===== config.mk =====
export PLATFORM = ihp-sg13g2
export DESIGN_NAME = uart_rx_ovs
export DESIGN_NICKNAME = d
export VERILOG_FILES = /design/src/rtl/uart_rx_ovs.sv
export SDC_FILE = /design/constraint.sdc
export NUM_CORES = 1
export LEC_CHECK = 0
export BUFFER_PORTS_ARGS = -buffer_cell sg13g2_buf_2
export CAP_MARGIN = 20
export CORE_ASPECT_RATIO = 0.9
export CORE_MARGIN = 17
export CORE_UTILIZATION = 45
export DETAILED_ROUTE_END_ITERATION = 8
export GPL_TIMING_DRIVEN = 1
export PLACE_DENSITY = 0.66
export SLEW_MARGIN = 20
export SYNTH_ARGS = -nofsm -noshare
export SYNTH_HDL_FRONTEND = slang
export SYNTH_SLANG_ARGS = --single-unit

===== constraint.sdc =====
create_clock -name clk -period 1.4 [get_ports clk]
set_input_delay 0 -clock clk [delete_from_list [all_inputs] [get_ports clk]]
set_output_delay 0 -clock clk [all_outputs]
set_load 0.05 [all_outputs]

===== src/rtl/uart_rx_ovs.sv =====
// rtl/uart_rx_ovs.sv - 16x oversampling UART receiver with runtime frame format and FWFT FIFO
`timescale 1ns/1ps
module uart_rx_ovs #(
  parameter int DATA_W = 8,
  parameter int DIV_W  = 16,
  parameter int DEPTH  = 16,
  localparam int AW    = $clog2(DEPTH)
) (
  input  logic              clk,
  input  logic              rst,
  input  logic              rx_in,
  input  logic [DIV_W-1:0]  cfg_div,
  input  logic [1:0]        cfg_dbits,
  input  logic              cfg_par_en,
  input  logic              cfg_par_odd,
  input  logic              cfg_stop2,
  input  logic              rd_en,
  output logic [DATA_W-1:0] rd_data,
  output logic              rd_perr,
  output logic              rd_ferr,
  output logic              rd_brk,
  output logic              empty,
  output logic              full,
  output logic [AW:0]       cnt,
  output logic              overrun,
  input  logic              overrun_clr,
  output logic              busy
);
  typedef enum logic [2:0] {
    S_IDLE, S_START, S_DATA, S_PARITY, S_STOP1, S_STOP2, S_PUSH
  } state_t;
  state_t state, state_nxt;

  logic              sync1, sync2, hist;
  logic [DIV_W-1:0]  pre, div_s;
  logic [3:0]        os;
  logic              s7, s8;
  logic [1:0]        dbits_s;
  logic              par_en_s, par_odd_s, stop2_s;
  logic [DATA_W-1:0] data_r;
  logic [2:0]        bit_idx;
  logic              par_bit, perr_r, ferr_r, brk;
  logic              start_edge, tick, mid, bit_end, maj, last_bit, push;

  always_ff @(posedge clk or posedge rst) begin
    if (rst) begin
      sync1 <= 1'b1;
      sync2 <= 1'b1;
      hist  <= 1'b1;
    end else begin
      sync1 <= rx_in;
      sync2 <= sync1;
      hist  <= sync2;
    end
  end

  assign start_edge = hist & ~sync2;
  assign tick       = (pre == div_s);
  assign mid        = tick && (os == 4'd9);
  assign bit_end    = tick && (os == 4'd15);
  // third vote is the live line value at the count-9 tick
  assign maj        = (s7 & s8) | (s7 & sync2) | (s8 & sync2);
  assign last_bit   = (bit_idx == 3'(dbits_s) + 3'd4);

  always_ff @(posedge clk or posedge rst) begin
    if (rst) state <= S_IDLE;
    else     state <= state_nxt;
  end

  always_comb begin
    state_nxt = state;
    case (state)
      S_IDLE:   if (start_edge) state_nxt = S_START;
      S_START:  if (mid && maj) state_nxt = S_IDLE;
                else if (bit_end) state_nxt = S_DATA;
      S_DATA:   if (bit_end && last_bit) state_nxt = par_en_s ? S_PARITY : S_STOP1;
      S_PARITY: if (bit_end) state_nxt = S_STOP1;
      // a good first stop bit with two stops configured waits out the bit
      S_STOP1:  if (mid && !(stop2_s && maj)) state_nxt = S_PUSH;
                else if (bit_end) state_nxt = S_STOP2;
      S_STOP2:  if (mid) state_nxt = S_PUSH;
      S_PUSH:   state_nxt = S_IDLE;
      default:  state_nxt = S_IDLE;
    endcase
  end

  always_comb begin
    busy = (state != S_IDLE);
    push = (state == S_PUSH);
  end

  always_ff @(posedge clk or posedge rst) begin
    if (rst) begin
      pre       <= '0;
      os        <= '0;
      s7        <= 1'b1;
      s8        <= 1'b1;
      div_s     <= '0;
      dbits_s   <= '0;
      par_en_s  <= 1'b0;
      par_odd_s <= 1'b0;
      stop2_s   <= 1'b0;
      data_r    <= '0;
      bit_idx   <= '0;
      par_bit   <= 1'b0;
      perr_r    <= 1'b0;
      ferr_r    <= 1'b0;
    end else if (state == S_IDLE) begin
      pre <= '0;
      os  <= '0;
      if (start_edge) begin
        div_s     <= cfg_div;
        dbits_s   <= cfg_dbits;
        par_en_s  <= cfg_par_en;
        par_odd_s <= cfg_par_odd;
        stop2_s   <= cfg_stop2;
        data_r    <= '0;
        bit_idx   <= '0;
        par_bit   <= 1'b0;
        perr_r    <= 1'b0;
        ferr_r    <= 1'b0;
      end
    end else begin
      if (tick) begin
        pre <= '0;
        os  <= os + 4'd1;
      end else begin
        pre <= pre + DIV_W'(1);
      end
      if (tick && os == 4'd7) s7 <= sync2;
      if (tick && os == 4'd8) s8 <= sync2;
      if (mid) begin
        case (state)
          S_DATA:   data_r[bit_idx] <= maj;
          S_PARITY: begin
            par_bit <= maj;
            perr_r  <= ((^data_r) ^ maj) != par_odd_s;
          end
          S_STOP1, S_STOP2: if (!maj) ferr_r <= 1'b1;
          default: ;
        endcase
      end
      if (bit_end && state == S_DATA) bit_idx <= bit_idx + 3'd1;
    end
  end

  assign brk = ferr_r && (data_r == '0) && !par_bit;

  logic [DATA_W+2:0] mem [DEPTH];
  logic [AW-1:0]     wr_ptr, rd_ptr;
  logic              do_rd, do_wr;

  assign empty = (cnt == '0);
  assign full  = (cnt == (AW+1)'(DEPTH));
  assign do_rd = rd_en && !empty;
  assign do_wr = push && (!full || do_rd);

  always_ff @(posedge clk) begin
    if (do_wr) mem[wr_ptr] <= {brk, ferr_r, perr_r, data_r};
  end

  always_ff @(posedge clk or posedge rst) begin
    if (rst) begin
      wr_ptr  <= '0;
      rd_ptr  <= '0;
      cnt     <= '0;
      overrun <= 1'b0;
    end else begin
      if (do_wr) wr_ptr <= wr_ptr + AW'(1);
      if (do_rd) rd_ptr <= rd_ptr + AW'(1);
      if (do_wr && !do_rd)      cnt <= cnt + (AW+1)'(1);
      else if (!do_wr && do_rd) cnt <= cnt - (AW+1)'(1);
      if (push && !do_wr)   overrun <= 1'b1;
      else if (overrun_clr) overrun <= 1'b0;
    end
  end

  assign {rd_brk, rd_ferr, rd_perr, rd_data} = empty ? '0 : mem[rd_ptr];

endmodule

=== Word-level counts from Yosys, hierarchy flattened ===
Memories as Yosys holds them, arrays and structs flattened.
Index checks and enable logic that the tools add are counted.

* Memories: 1
* Input bits: 26
* Bits in writable memories: 176
* Output and inout bits: 20
* Register bits after elaboration: 77
* Logic and storage cells: 151

{| class="wikitable"
|+ Memory list
! name !! words !! bits a word !! read ports !! clocked after Yosys merged registers in !! wr ports !! line !! text
|-
| mem || 16 || 11 || 1 || 0 || 1 || 149 || <nowiki>logic [DATA_W+2:0] mem [DEPTH];</nowiki>
|}

* Bitwise logic cells: 9
* $lt $le $gt $ge: 2
* Muxes and demuxes: 42
* Reductions and logical operators: 46
* Add/subtract/negate cells: 8
* Eq/ne operators: 21

{| class="wikitable"
|+ Operators by type and width
! kind !! number
|-
| $mux 3 || 12
|-
| $mux 16 || 2
|-
| $mux 8 || 4
|-
| $pmux 3 s6 || 1
|-
| $logic_and 1x1->1 || 17
|-
| $add 16x1->16 const B || 1
|-
| $eq 16x16->1 || 1
|-
| $mux 1 || 16
|-
| $reduce_bool 2->1 || 8
|-
| $add 4x1->4 const B || 3
|-
| $eq 4x4->1 const B || 3
|-
| $mux 11 || 1
|-
| $mux 5 || 2
|-
| $eq 3x3->1 const B || 3
|-
| $bwmux 8 || 1
|-
| $logic_not 8->1 || 1
|-
| $mux 4 || 2
|-
| $ne 2x2->1 const B || 4
|-
| $reduce_and 2->1 || 4
|-
| $reduce_xor 8->1 || 1
|-
| $eq 3x2->1 const B || 2
|-
| $logic_not 1->1 || 6
|-
| $ne 3x3->1 const B || 2
|-
| $reduce_and 3->1 || 2
|-
| 24 further kinds || 29
|}

=== Depth between registers and ports, before layout ===
Gate-level depths: netlist of the first run.

* Depth after elaboration: 9
* Depth in mapped cells: 12
* Depth with buffers taken out: 7

=== Least setup slack after synthesis of the first run ===
Ideal clock, no wire load.

* Path type: register to register
* Start: register cnt[0]
* End: memory mem[14][8] (netlist bit)
* Setup slack: -237 ps
* Buffers on the path: 4
* Period minus slack after synthesis: 1637 ps
* Required time: 1278 ps
* Setup time: 122 ps
* Arrival: 1515 ps
* Stages on the path, launching flop included: 11
* Cells stage by stage: dfrbpq_1 -> buf_2 -> nor4_2 -> a21oi_2 -> nor2b_1 -> and2_1 -> buf_1 -> nand3_1 -> buf_2 -> buf_2 -> mux2_1

* Cells in the longest elaborated chain, start to end: 7
* Elaborated cells on any way between the ends: 9
* Classes of those cells: eq/ne: 1; mux: 2; reduce/logical: 6

{| class="wikitable"
|+ RTL lines
! item !! line !! text
|-
| start, declared || 24 || <nowiki>output logic [AW:0] cnt,</nowiki>
|-
| start signal, assigned || 171 || <nowiki>if (do_wr && !do_rd) cnt <= cnt + (AW+1)'(1);</nowiki>
|-
| start signal, assigned || 172 || <nowiki>else if (!do_wr && do_rd) cnt <= cnt - (AW+1)'(1);</nowiki>
|-
| $logic_not 5->1 || 153 || <nowiki>assign empty = (cnt == '0);</nowiki>
|-
| $logic_not 1->1 || 155 || <nowiki>assign do_rd = rd_en && !empty;</nowiki>
|-
| $logic_and 1x1->1 || 155 ||
|-
| $logic_or 1x1->1 * || 156 || <nowiki>assign do_wr = push && (!full || do_rd);</nowiki>
|-
| $logic_and 1x1->1 * || 156 ||
|-
| $mux 1 * || 159 || <nowiki>if (do_wr) mem[wr_ptr] <= {brk, ferr_r, perr_r, data_r};</nowiki>
|-
| $mux 1 (implied by the code) * || 159 ||
|-
| end, declared || 149 ||
|}

Mark *: on every way between the ends. The rest lies on a longest branch, timed or not.

=== Worst setup path in the final report of the first run ===
* Start: register pre[7]
* End: register s7

* Cells in the longest elaborated chain, start to end: 3

{| class="wikitable"
|+ RTL lines
! item !! line !! text
|-
| start, declared || 35 || <nowiki>logic [DIV_W-1:0] pre, div_s;</nowiki>
|-
| start signal, assigned || 128 || <nowiki>pre <= pre + DIV_W'(1);</nowiki>
|-
| $eq 16x16->1 || 58 || <nowiki>assign tick = (pre == div_s);</nowiki>
|-
| $logic_and 1x1->1 || 130 || <nowiki>if (tick && os == 4'd7) s7 <= sync2;</nowiki>
|-
| $reduce_and 2->1 (no line) || n/a ||
|-
| end signal, assigned || 130 ||
|-
| end, declared || 37 || <nowiki>logic s7, s8;</nowiki>
|}

No other way between the ends.
A chain may end at the register's enable or synchronous reset.

==> impl_results.md, run 1 <==
* Beginning of the critical path: pre[7]
* Post-Syn Area per Cell at 23.7 µm²
* Area Overhead vs Synth at 26.8%
* Root Buffer: buf_8
* Grt total ovfl at 0
* HPWL Detailed at 26.9 mm
* Most used standard cell by instance count after synthesis: dfrbpq_1
* R2R Path End: s7
* Failing checks: negative setup slack
* CP Data Required Time at 1570 ps
* Cell taking the most area after synthesis: dfrbpq_1
* Clock Path Buffers at 3
* Minimum clock period at 1430 ps
* Top post-synthesis cells by area: dfrbpq_1 57%, mux2_1 15%, mux4_1 9.7%
* Crit. End Element: flip-flop
* Tapcell Cnt at 0
* CTS tree: done
* Total core area at 47100 µm²
* Critical Path Source Type: flip-flop
* Crit path DAT at 1590 ps
* Remaining DRCs at 0
* Sequential fraction of the synthesis area at 57.1%
* Ant. Diodes at 0
* Final wirelength at 37.4 mm
* Worst-Skew Late Latency at 290 ps
* Via count of the routed design at 7537
* #FFs+latches synth at 253
* P_leak at 1.44 µW
* Antenna-violating nets left at 0
* Layout fillers at 2319
* I/O pins at 46
* First-pass GRT wire length at 57.4 mm
* Initial antenna violation count at 0
* Vias per inst at 5.71
* Most used flip-flop cell after synthesis: dfrbpq_1
* FF-to-FF Start: pre[7]
* Num CTS Buffers at just over 40
* Dpl ws at -108 ps
* YS warnings at 1
* Pwr Density at between 700 and 800 nW/µm²
* Global Route Usage Sum at 7.66%
* Crit-path max cell delay at around 200 ps
* Reg2Reg Setup Slack at -30 ps
* Placer Congestion at 0.487
* Setup TNS at -163 ps
* Synth cell count leaders: 253 x dfrbpq_1, 176 x mux2_1, 67 x nand2_1
* Tcrit/Tclk final at 102%
* Final Net Count at between 1000 and 1500
* Slew Limit Headroom at 88.9%
* Final hold vios at 0
* Buffers on Ports at 45
* Die X-Extent at 266 µm
* Critical Path Fanout Max at 4
* Largest net degree at the start of global routing at 9
* Synth top area share at 57.1%
* Fmax at 0.701 GHz
* CTS sink cnt at 253
* Pre-Repair DR Iteration Count at 4
* Max_cap viols at 0
* Critical Path Slowest Stage Cell: mux2_1
* Number of global-route vias before repair at 8111
* Share of layout cells above drive strength 1 at 17.3%
* RSZ-0062 raised after global routing: true
* Final Skew at 6.56 ps
* Status: finished, violations left
* Critical Path Sink: s7
* Post-Layout Inst Area at 27500 µm²
* Std-Cell Rows at 54
* DR WL/cell at 28.3 µm
* Post-DP Area at 24400 µm²
* Mapped Cells at 916
* Reg2Reg Depth at 8
* CP Cell Sequence: xnor2_1 -> nand4_1 -> nor4_2 -> buf_4 -> buf_1 -> nand2_2 -> nor4_1 -> mux2_1
* Fin util at 58.4%
* HP Start: rx_in
* Slew Viols, Final at 0
* Area of the mapped netlist at 21700 µm²
* Setup Crit Path Kind: reg2reg
* Initial DRC count at 366
* VDD IR max at 9.11 mV
* Final setup violation count at 13
* Tightest Pin Transition at 279 ps
* Reg clk slew, reported paths at 30 ps
* Die Y-Extent at 242 µm
* Worst min-delay path class: in2reg
* DIE AREA at 64400 µm²
* H-tree levels at 3
* Starting Density at 46.1%
* PnR worst setup slack at -26.6 ps
* Synth cell types at 33
* Max-fanout violation count at 0
* Hold WS at 190 ps
[worst min path at each step]
stage                 end  slack, ps  cells past startpoint
detailed placement  sync1        110                      2
finish              sync1        190                      3
CTS                 sync1        160                      3
floorplan           sync1         50                      1
global placement    sync1        110                      2
global route        sync1        160                      3
[registers in the layout, summed over array words and instances, names as in the netlist]
| register | count |
|---|---|
| mem | 176 |
| div_s | 16 |
| pre | 16 |
| data_r | 8 |
| cnt | 5 |
| os | 4 |
| rd_ptr | 4 |
| wr_ptr | 4 |
| bit_idx | 3 |
| state | 3 |
| dbits_s | 2 |
| ferr_r | 1 |
| hist | 1 |
| overrun | 1 |
| par_bit | 1 |
| par_en_s | 1 |
| par_odd_s | 1 |
| perr_r | 1 |
| s7 | 1 |
| s8 | 1 |
| stop2_s | 1 |
| sync1 | 1 |
| sync2 | 1 |
[repair_timing]
item | 4_1_cts | 5_1_grt
hold buffers | 25 | 0
endpoints found under the setup margin | 98 | 188
pin swaps | 13 | 35
resized for setup | 56 | 88
setup buffers | 11 | 20
endpoints found under the hold margin | 30 | 0
[logic make-up (layout without fill, tap and decap cells)]
| family | Yosys count | count (layout) | share of synthesized area (%) |
|---|---|---|---|
| compound gates | 75 | 75 | 3.28 |
| xor+xnor | 59 | 59 | 3.94 |
| buf+inv | 103 | 331 | 3.73 |
| flops | 253 | 253 | 57.1 |
| mux | 231 | 231 | 24.4 |
| other cells | 1 | 176 | 0.0334 |
| simple gates | 194 | 194 | 7.58 |
[worst max-delay path: cells and delay by family (launching register included)]
family	cells	cell delay, ps
buf+inv	2	220
xor+xnor	1	90
mux	1	200
simple gates	4	600
flops	1	190
[layout by cell type, fill, tap and decap left out, types with 5 or more instances in the layout]
cell	synthesis	layout
nand4_1	11	11
xor2_1	18	18
nand3_1	15	15
nor2_1	43	36
dfrbpq_2	0	15
mux4_1	55	55
and2_2	0	9
a21oi_1	12	12
mux2_1	176	176
xnor2_1	41	41
buf_16	0	42
dfrbpq_1	253	238
buf_2	31	61
buf_8	2	47
dlygate4sd3_1	0	25
tiehi	1	176
buf_1	50	119
nor4_1	5	5
a22oi_1	5	5
nand2_1	67	53
nand2_2	0	14
and2_1	24	15
nor2_2	0	7
o21ai_1	53	53
inv_1	19	15
nand2b_1	7	7
buf_4	1	18
[per-layer routing]
metal	wire length, µm	share of wire, %	up-vias	GRT usage (%)
Metal1	-	-	4116	-
Metal4	153	0.41	0	0
Metal3	17200	46	44	13.1
Metal5	0	0	-	0
Metal2	20000	53	3377	17.9
[layout make-up]
| class | instances | area, µm² | area share, % |
|---|---|---|---|
| inverter | 19 | 114 | 0.415 |
| sequential | 253 | 12400 | 45.1 |
| multi-input combinational | 559 | 8620 | 31.3 |
| timing repair buffer | 270 | 3410 | 12.4 |
| clock buffer | 42 | 1690 | 6.13 |
| tie | 176 | 1280 | 4.64 |
[power by group]
part	switching (µW)	total (µW)	internal [µW]
sequential	333	11000	10700
combinational	1850	5070	3220
clock	2050	5890	3840
[stage by stage]
stage / total power, µW / instances
4_1_cts: 21800 / 1303
3_5_place_dp: 15500 / 1225
3_3_place_gp: 15500 / 1225
2_1_floorplan: 14500 / 1091
5_1_grt: 22700 / 1319
6_report: 22000 / 1319
Power figures use the tool's default switching activity.
==> inputs of run 2 (changes only) <==
RECOVER_POWER = 50   (was not set)
==> run 2 against run 1 <==
Effect of this change: the flow still finishes with violations (negative setup slack); clock power hardly changed; final cell count unchanged; final area down 0.17%; combinational power is essentially flat; count of clock-buffer cells in the layout unchanged; highest routed layer is now Metal5.
==> impl_results.md, run 2 (synthesis results as in run 1) <==
* Clock Path Buffers at 3 (unchanged)
* DR WL/cell at 28.3 µm (about the same)
* Critical Path Source Type: flip-flop
* First-pass GRT wire length at 57.4 mm (unchanged)
* Status: finished, violations left
* Clock Power Share at 26.8% (about the same)
* Hold WS at 187 ps (-3.45 ps)
* H-tree levels at 3 (unchanged)
* Crit-path max cell delay at 200 ps (about the same)
* Worst-Skew Late Latency at 290 ps (about the same)
* Highest-count cells in the layout ignoring fill and taps: 238 x dfrbpq_1, 176 x mux2_1, 176 x tiehi
* Final Net Count at 1346 (unchanged)
* Initial DRC count at 361 (-1.4%)
* CTS tree: done
* Crit path DAT at 1630 ps (+40 ps)
* Top reg by flops: mem
* Die Y-Extent at 242 µm (unchanged)
* CP Data Required Time at 1570 ps (about the same)
* Commonest non-fill, non-tap cell in the layout: dfrbpq_1
* Root Buffer: buf_8
* Worst min-delay path class: in2reg
* Reg clk slew, reported paths at 30 ps (about the same)
* Max FFs per register at 176 (unchanged)
* Final setup violation count at 75 (+62)
* Net switching share of the total power at 19.2% (about the same)
* Layout fillers at 2329 (+0.43%)
* Sequential Power Share at 50.2% (about the same)
* Area Overhead vs Synth at 26.6%
* Dpl ws at -108 ps (unchanged)
* RSZ-0062 raised after global routing: true
* Internal cell power at 17800 µW (-0.11%)
* Antenna-violating nets left at 0 (unchanged)
* Critical Path Slowest Stage Cell: dfrbpq_2
* Metal3 wire length at 17.3 mm (about the same)
* Pwr Density at 800 nW/µm² (about the same)
* DRT Metal2 WL at 19.9 mm (-0.32%)
* Crit. End Element: flip-flop
* Register area at 12400 µm² (unchanged)
* Std-Cell Rows at 54 (unchanged)
* Tapcell Cnt at 0 (unchanged)
* Vias per inst at 5.75 (+0.69%)
* Failing checks: negative setup slack
* Global Route Usage Sum at 7.66% (unchanged)
* Routed wl Metal4 at 183 µm (+20%)
* Setup Crit Path Kind: reg2reg
* Starting Density at 46.1% (unchanged)
* Max_cap viols at 0 (unchanged)
* Grt total ovfl at 0 (unchanged)
* Slew Limit Headroom at 88.7% (-0.19 points)
* Final wirelength at 37.4 mm (about the same)
* Buffers on Ports at 45 (unchanged)
* DIE AREA at 64400 µm² (unchanged)
* Initial antenna violation count at 0 (unchanged)
* Ant. Diodes at 0 (unchanged)
* PnR worst setup slack at -58.5 ps (-31.9 ps)
* Placer Congestion at 0.487 (unchanged)
* Share of layout cells above drive strength 1 at 16.1% (-1.1 points)
* Critical Path Fanout Max at 8 (+4)
* Switching pwr at 4230 µW (about the same)
* Final hold vios at 0 (unchanged)
* Most used cell, CP: nor2b_2
* Max-fanout violation count at 0 (unchanged)
* I/O pins at 46 (unchanged)
* Minimum clock period at 1460 ps (+31.9 ps)
* Num CTS Buffers at 41 (unchanged)
* Number of global-route vias before repair at 8111 (unchanged)
* Via count of the routed design at 7589 (+0.69%)
* CTS sink cnt at 253 (unchanged)
* Remaining DRCs at 0 (unchanged)
* Comb power frac at 23.0% (about the same)
* Largest regs: mem x176, div_s x16, pre x16
* Slew Viols, Final at 0 (unchanged)
* P_leak at 1.44 µW (about the same)
* VDD IR max at 9.05 mV (-0.71%)
* Total core area at 47100 µm² (unchanged)
* Multi-input gate area at 8600 µm² (-0.23%)
* Pre-Repair DR Iteration Count at 4 (unchanged)
* CP Cell Sequence: nor4_1 -> buf_1 -> a21oi_1 -> nor2b_2 -> nor2b_2 -> and3_2 -> buf_8 -> mux2_1
* HPWL Detailed at 26.9 mm (unchanged)
* Die X-Extent at 266 µm (unchanged)
* Tcrit/Tclk final at 104% (+2.3 points)
* Fmax at 0.686 GHz (-2.2%)
* Largest net degree at the start of global routing at 9 (unchanged)
* Tightest Pin Transition at 284 ps (+4.86 ps)
* Final Skew at 6.55 ps (-0.00988 ps)
run 2: final timing paths:
path	cells after the start	slack, ps	end	from
worst min register to register	0	190	sync2	sync1
max in group asynchronous	5	420	div_s[11]	rst
min in group asynchronous	3	400	pre[5]	rst
worst max-delay path	8	-60	mem[12][1]	cnt[3]
worst max register to register	8	-60	mem[12][1]	cnt[3]
worst min-delay path	3	190	sync1	rx_in
run 2: cell type report:
type | instances | area share [%]
Sequential cell | 253 | 45.2
Clock buffer | 42 | 6.14
Timing Repair Buffer | 270 | 12.3
Multi-Input combinational cell | 559 | 31.3
Tie cell | 176 | 4.65
Inverter | 19 | 0.409
run 2: per-layer routing:
layer / vias to the layer above / share of wire (%) / track usage (%)
Metal5: - / 0.019 / 0
Metal4: 2 / 0.49 / 0
Metal3: 54 / 46 / 13.1
Metal2: 3419 / 53 / 17.9
Metal1: 4114 / - / -
run 2: metrics by stage:
step / utilization [%] / area (µm²) / power, µW / std cells / setup TNS, ps
after global routing: 58.3 / 27500 / 22700 / 1319 / -19920
after floorplan: - / 23200 / 14500 / 1091 / -2310
after detailed placement: 51.8 / 24400 / 15500 / 1225 / -3030
after CTS: 57.2 / 27000 / 21800 / 1303 / -580
final: 58.3 / 27500 / 22000 / 1319 / -1980
after global placement: 51.8 / 24400 / 15500 / 1225 / -2760
run 2: critical path, delay by kind of cell (launching register included):
family / cells / cell delay (ps)
flip-flops: 1 / 200
AND/OR/NAND/NOR: 4 / 600
multiplexers: 1 / 160
buffers and inverters: 2 / 190
AO/OA/AOI/OAI: 1 / 180
run 2: what timing repair did:
item                                    in CTS  in global routing
endpoints found under the hold margin       30                  0
setup buffers                               11                 20
gates resized for setup                     56                 88
hold buffers                                25                  0
pin swaps                                   13                 35
endpoints found under the setup margin      98                188
run 2: power groups by stage:
stage,Sequential (µW),Clock (µW),Combinational [µW]
finish,11000,5890,5060
global route,11100,6210,5350
CTS,11000,5950,4840
detailed placement,11100,0,4400
global placement,11100,0,4400
floorplan,11100,0,3480
==> inputs of run 3 (changes only) <==
==> constraint.sdc (replaced) <==
create_clock -name clk -period 1.4 [get_ports clk]
set_input_delay 0.14 -clock clk [delete_from_list [all_inputs] [get_ports clk]]
set_output_delay 0.14 -clock clk [all_outputs]
set_load 0.05 [all_outputs]
==> run 3 against run 2 <==
Effect of this change: the flow still finishes with violations (negative setup slack); first-iteration DRC count up 5.0%; die area unchanged; clock power about the same; clock skew about the same; total power down 0.83%; sequential cell count unchanged; wire length up 1.3%; largest cell class unchanged.
==> impl_results.md, run 3 (synthesis results as in run 1) <==
* Status: finished, violations left
* Failing checks: negative setup slack
* Setup Crit Path Kind: reg2out
* Global Route Usage Sum at 7.72% (+0.061 points)
* Fin util at 57.7% (-0.66 points)
* Setup TNS at -3140 ps (-1160 ps)
* I/O pins at 46 (unchanged)
* Placer Congestion at 0.485 (-0.47%)
* Power, Total at 21800 µW (-0.83%)
* Highest-count cells in the layout ignoring fill and taps: 240 x dfrbpq_1, 176 x mux2_1, 176 x tiehi
* P_leak at 1.46 µW (+1.2%)
* Worst min-delay path class: in2reg
* Beginning of the critical path: rd_ptr[0]
* CTS tree: done
* Share of layout cells above drive strength 1 at 16.4% (+0.22 points)
* Critical Path Sink: rd_data[2]
* Starting Density at 46.1% (unchanged)
* VDD IR max at 11.5 mV (+27%)
* FF-to-FF Start: state[0]
* HPWL Detailed at 27.3 mm (+1.7%)
* R2R Path End: mem[13][4]
* Critical Path Fanout Max at 7 (-1)
* Final hold vios at 0 (unchanged)
* Top reg by flops: mem
* Root Buffer: buf_8
* Die X-Extent at 266 µm (unchanged)
* DIE AREA at 64400 µm² (unchanged)
* Most used cell, CP: buf_16
* Remaining DRCs at 0 (unchanged)
* Commonest non-fill, non-tap cell in the layout: dfrbpq_1
* Crit path DAT at 1380 ps (-250 ps)
* Metal3 wire length at 17.4 mm (+0.59%)
* Vias per inst at 5.83 (+1.4%)
* Crit-path max cell delay at 230 ps (+30 ps)
* Initial DRC count at 379 (+5.0%)
* Largest regs: mem x176, div_s x16, pre x16
* RSZ-0062 raised after global routing: true
* Fmax at 0.659 GHz (-3.9%)
* Final setup violation count at 84 (+12%)
* Initial antenna violation count at 0 (unchanged)
* Max-fanout violation count at 0 (unchanged)
* PnR worst setup slack at -118 ps (-59.7 ps)
* Ant. Diodes at 0 (unchanged)
* Slew Limit Headroom at 89.0% (+0.33 points)
* Critical Path Source Type: flip-flop
* Routed wl Metal4 at 518 µm (+180%)
* Max_cap viols at 0 (unchanged)
* Worst path bufs/invs at 4 (+2)
* Max Used Layer: Metal4
* Worst-Skew Late Latency at 290 ps (about the same)
* Pre-Repair DR Iteration Count at 4 (unchanged)
* Reg clk slew, reported paths at 20 ps (about the same)
* Number of global-route vias before repair at 8077 (-0.42%)
* DR WL/cell at 29.2 µm (+3.2%)
* Final Skew at 6.83 ps (+0.282 ps)
* Buffers on Ports at 45 (unchanged)
* Reg2Reg Depth at 9 (+1)
* Die Y-Extent at 242 µm (unchanged)
* DRT Metal2 WL at 20.0 mm (+0.27%)
* Antenna-violating nets left at 0 (unchanged)
* Post-Layout Inst Area at 27200 µm² (-1.1%)
* Tapcell Cnt at 0 (unchanged)
* Area Overhead vs Synth at 25.1%
* Post-DP Area at 24400 µm² (+0.14%)
* Minimum clock period at 1520 ps (+59.7 ps)
* Num CTS Buffers at 41 (unchanged)
* Largest net degree at the start of global routing at 9 (unchanged)
* Grt total ovfl at 0 (unchanged)
* CP Data Required Time at 1260 ps (-310 ps)
* Final wirelength at 37.9 mm (+1.3%)
* Total core area at 47100 µm² (unchanged)
* Final Net Count at 1322 (-1.8%)
* Clock Path Buffers at 3 (unchanged)
* Tcrit/Tclk final at 108% (+4.3 points)
* Tightest Pin Transition at 276 ps (-8.24 ps)
* WP depth at 7 (-1)
* Via count of the routed design at 7554 (-0.46%)
* First-pass GRT wire length at 57.8 mm (+0.59%)
* Slew Viols, Final at 0 (unchanged)
* CP Cell Sequence: buf_16 -> buf_16 -> buf_16 -> mux4_1 -> mux4_1 -> and2_1 -> buf_8
* Crit. End Element: output port
* CTS sink cnt at 253 (unchanged)
* H-tree levels at 3 (unchanged)
* CP top delay family: multiplexers
* Pwr Density at 802 nW/µm² (+0.31%)
* Std-Cell Rows at 54 (unchanged)
* Max FFs per register at 176 (unchanged)
* Critical Path Slowest Stage Cell: mux4_1
* Reg2Reg Setup Slack at -70 ps (about the same)
-- run 3: worst min path at each step --
stage                from       end  slack, ps  cells after the start
2_1_floorplan       sync1     sync2        180                      0
3_3_place_gp        sync1     sync2        190                      0
3_5_place_dp        sync1     sync2        180                      0
4_1_cts        cfg_par_en  par_en_s          2                      3
5_1_grt        cfg_par_en  par_en_s          6                      3
6_report       cfg_par_en  par_en_s         20                      3
-- run 3: power by group --
| group | internal, µW | switching [µW] |
|---|---|---|
| Clock | 3840 | 2040 |
| Sequential | 10700 | 312 |
| Combinational | 3030 | 1880 |
-- run 3: routing by layer --
layer | vias up | track usage, %
Metal4 | 0 | 0
Metal3 | 86 | 13.1
Metal2 | 3404 | 18.2
Metal5 | - | 0
Metal1 | 4064 | -
-- run 3: per-stage QoR --
step | hold WS (ps) | std cells | setup slack [ps]
after floorplan | 184 | 1091 | -106
after global placement | 189 | 1213 | -48.3
after detailed placement | 184 | 1213 | -69.7
after CTS | 2.17 | 1272 | -165
after global routing | 5.57 | 1295 | -220
final | 23.3 | 1295 | -118
-- run 3: what timing repair did --
item	in CTS	in global routing
resized for setup	42	82
hold endpoints to repair	1	0
endpoints found under the setup margin	80	167
setup buffers	16	26
gates cloned	0	0
hold buffers	1	0
pin swaps	10	32
-- run 3: worst reg2reg max path: stages, from the launching register on --
cell,delay [ps]
dfrbpq_1,170
nand3b_1,130
a21oi_1,210
buf_1,130
nand2_1,70
nor2_2,140
nand3_1,170
buf_8,130
buf_8,80
mux2_1,130
-- run 3: layout make-up --
class	count	area, µm²
fillers	2309	20000
flip-flops and latches	253	12400
multi-input cells	559	8600
repair buffers	246	3080
clock buffers	42	1690
tie cells	176	1280
inverters	19	109
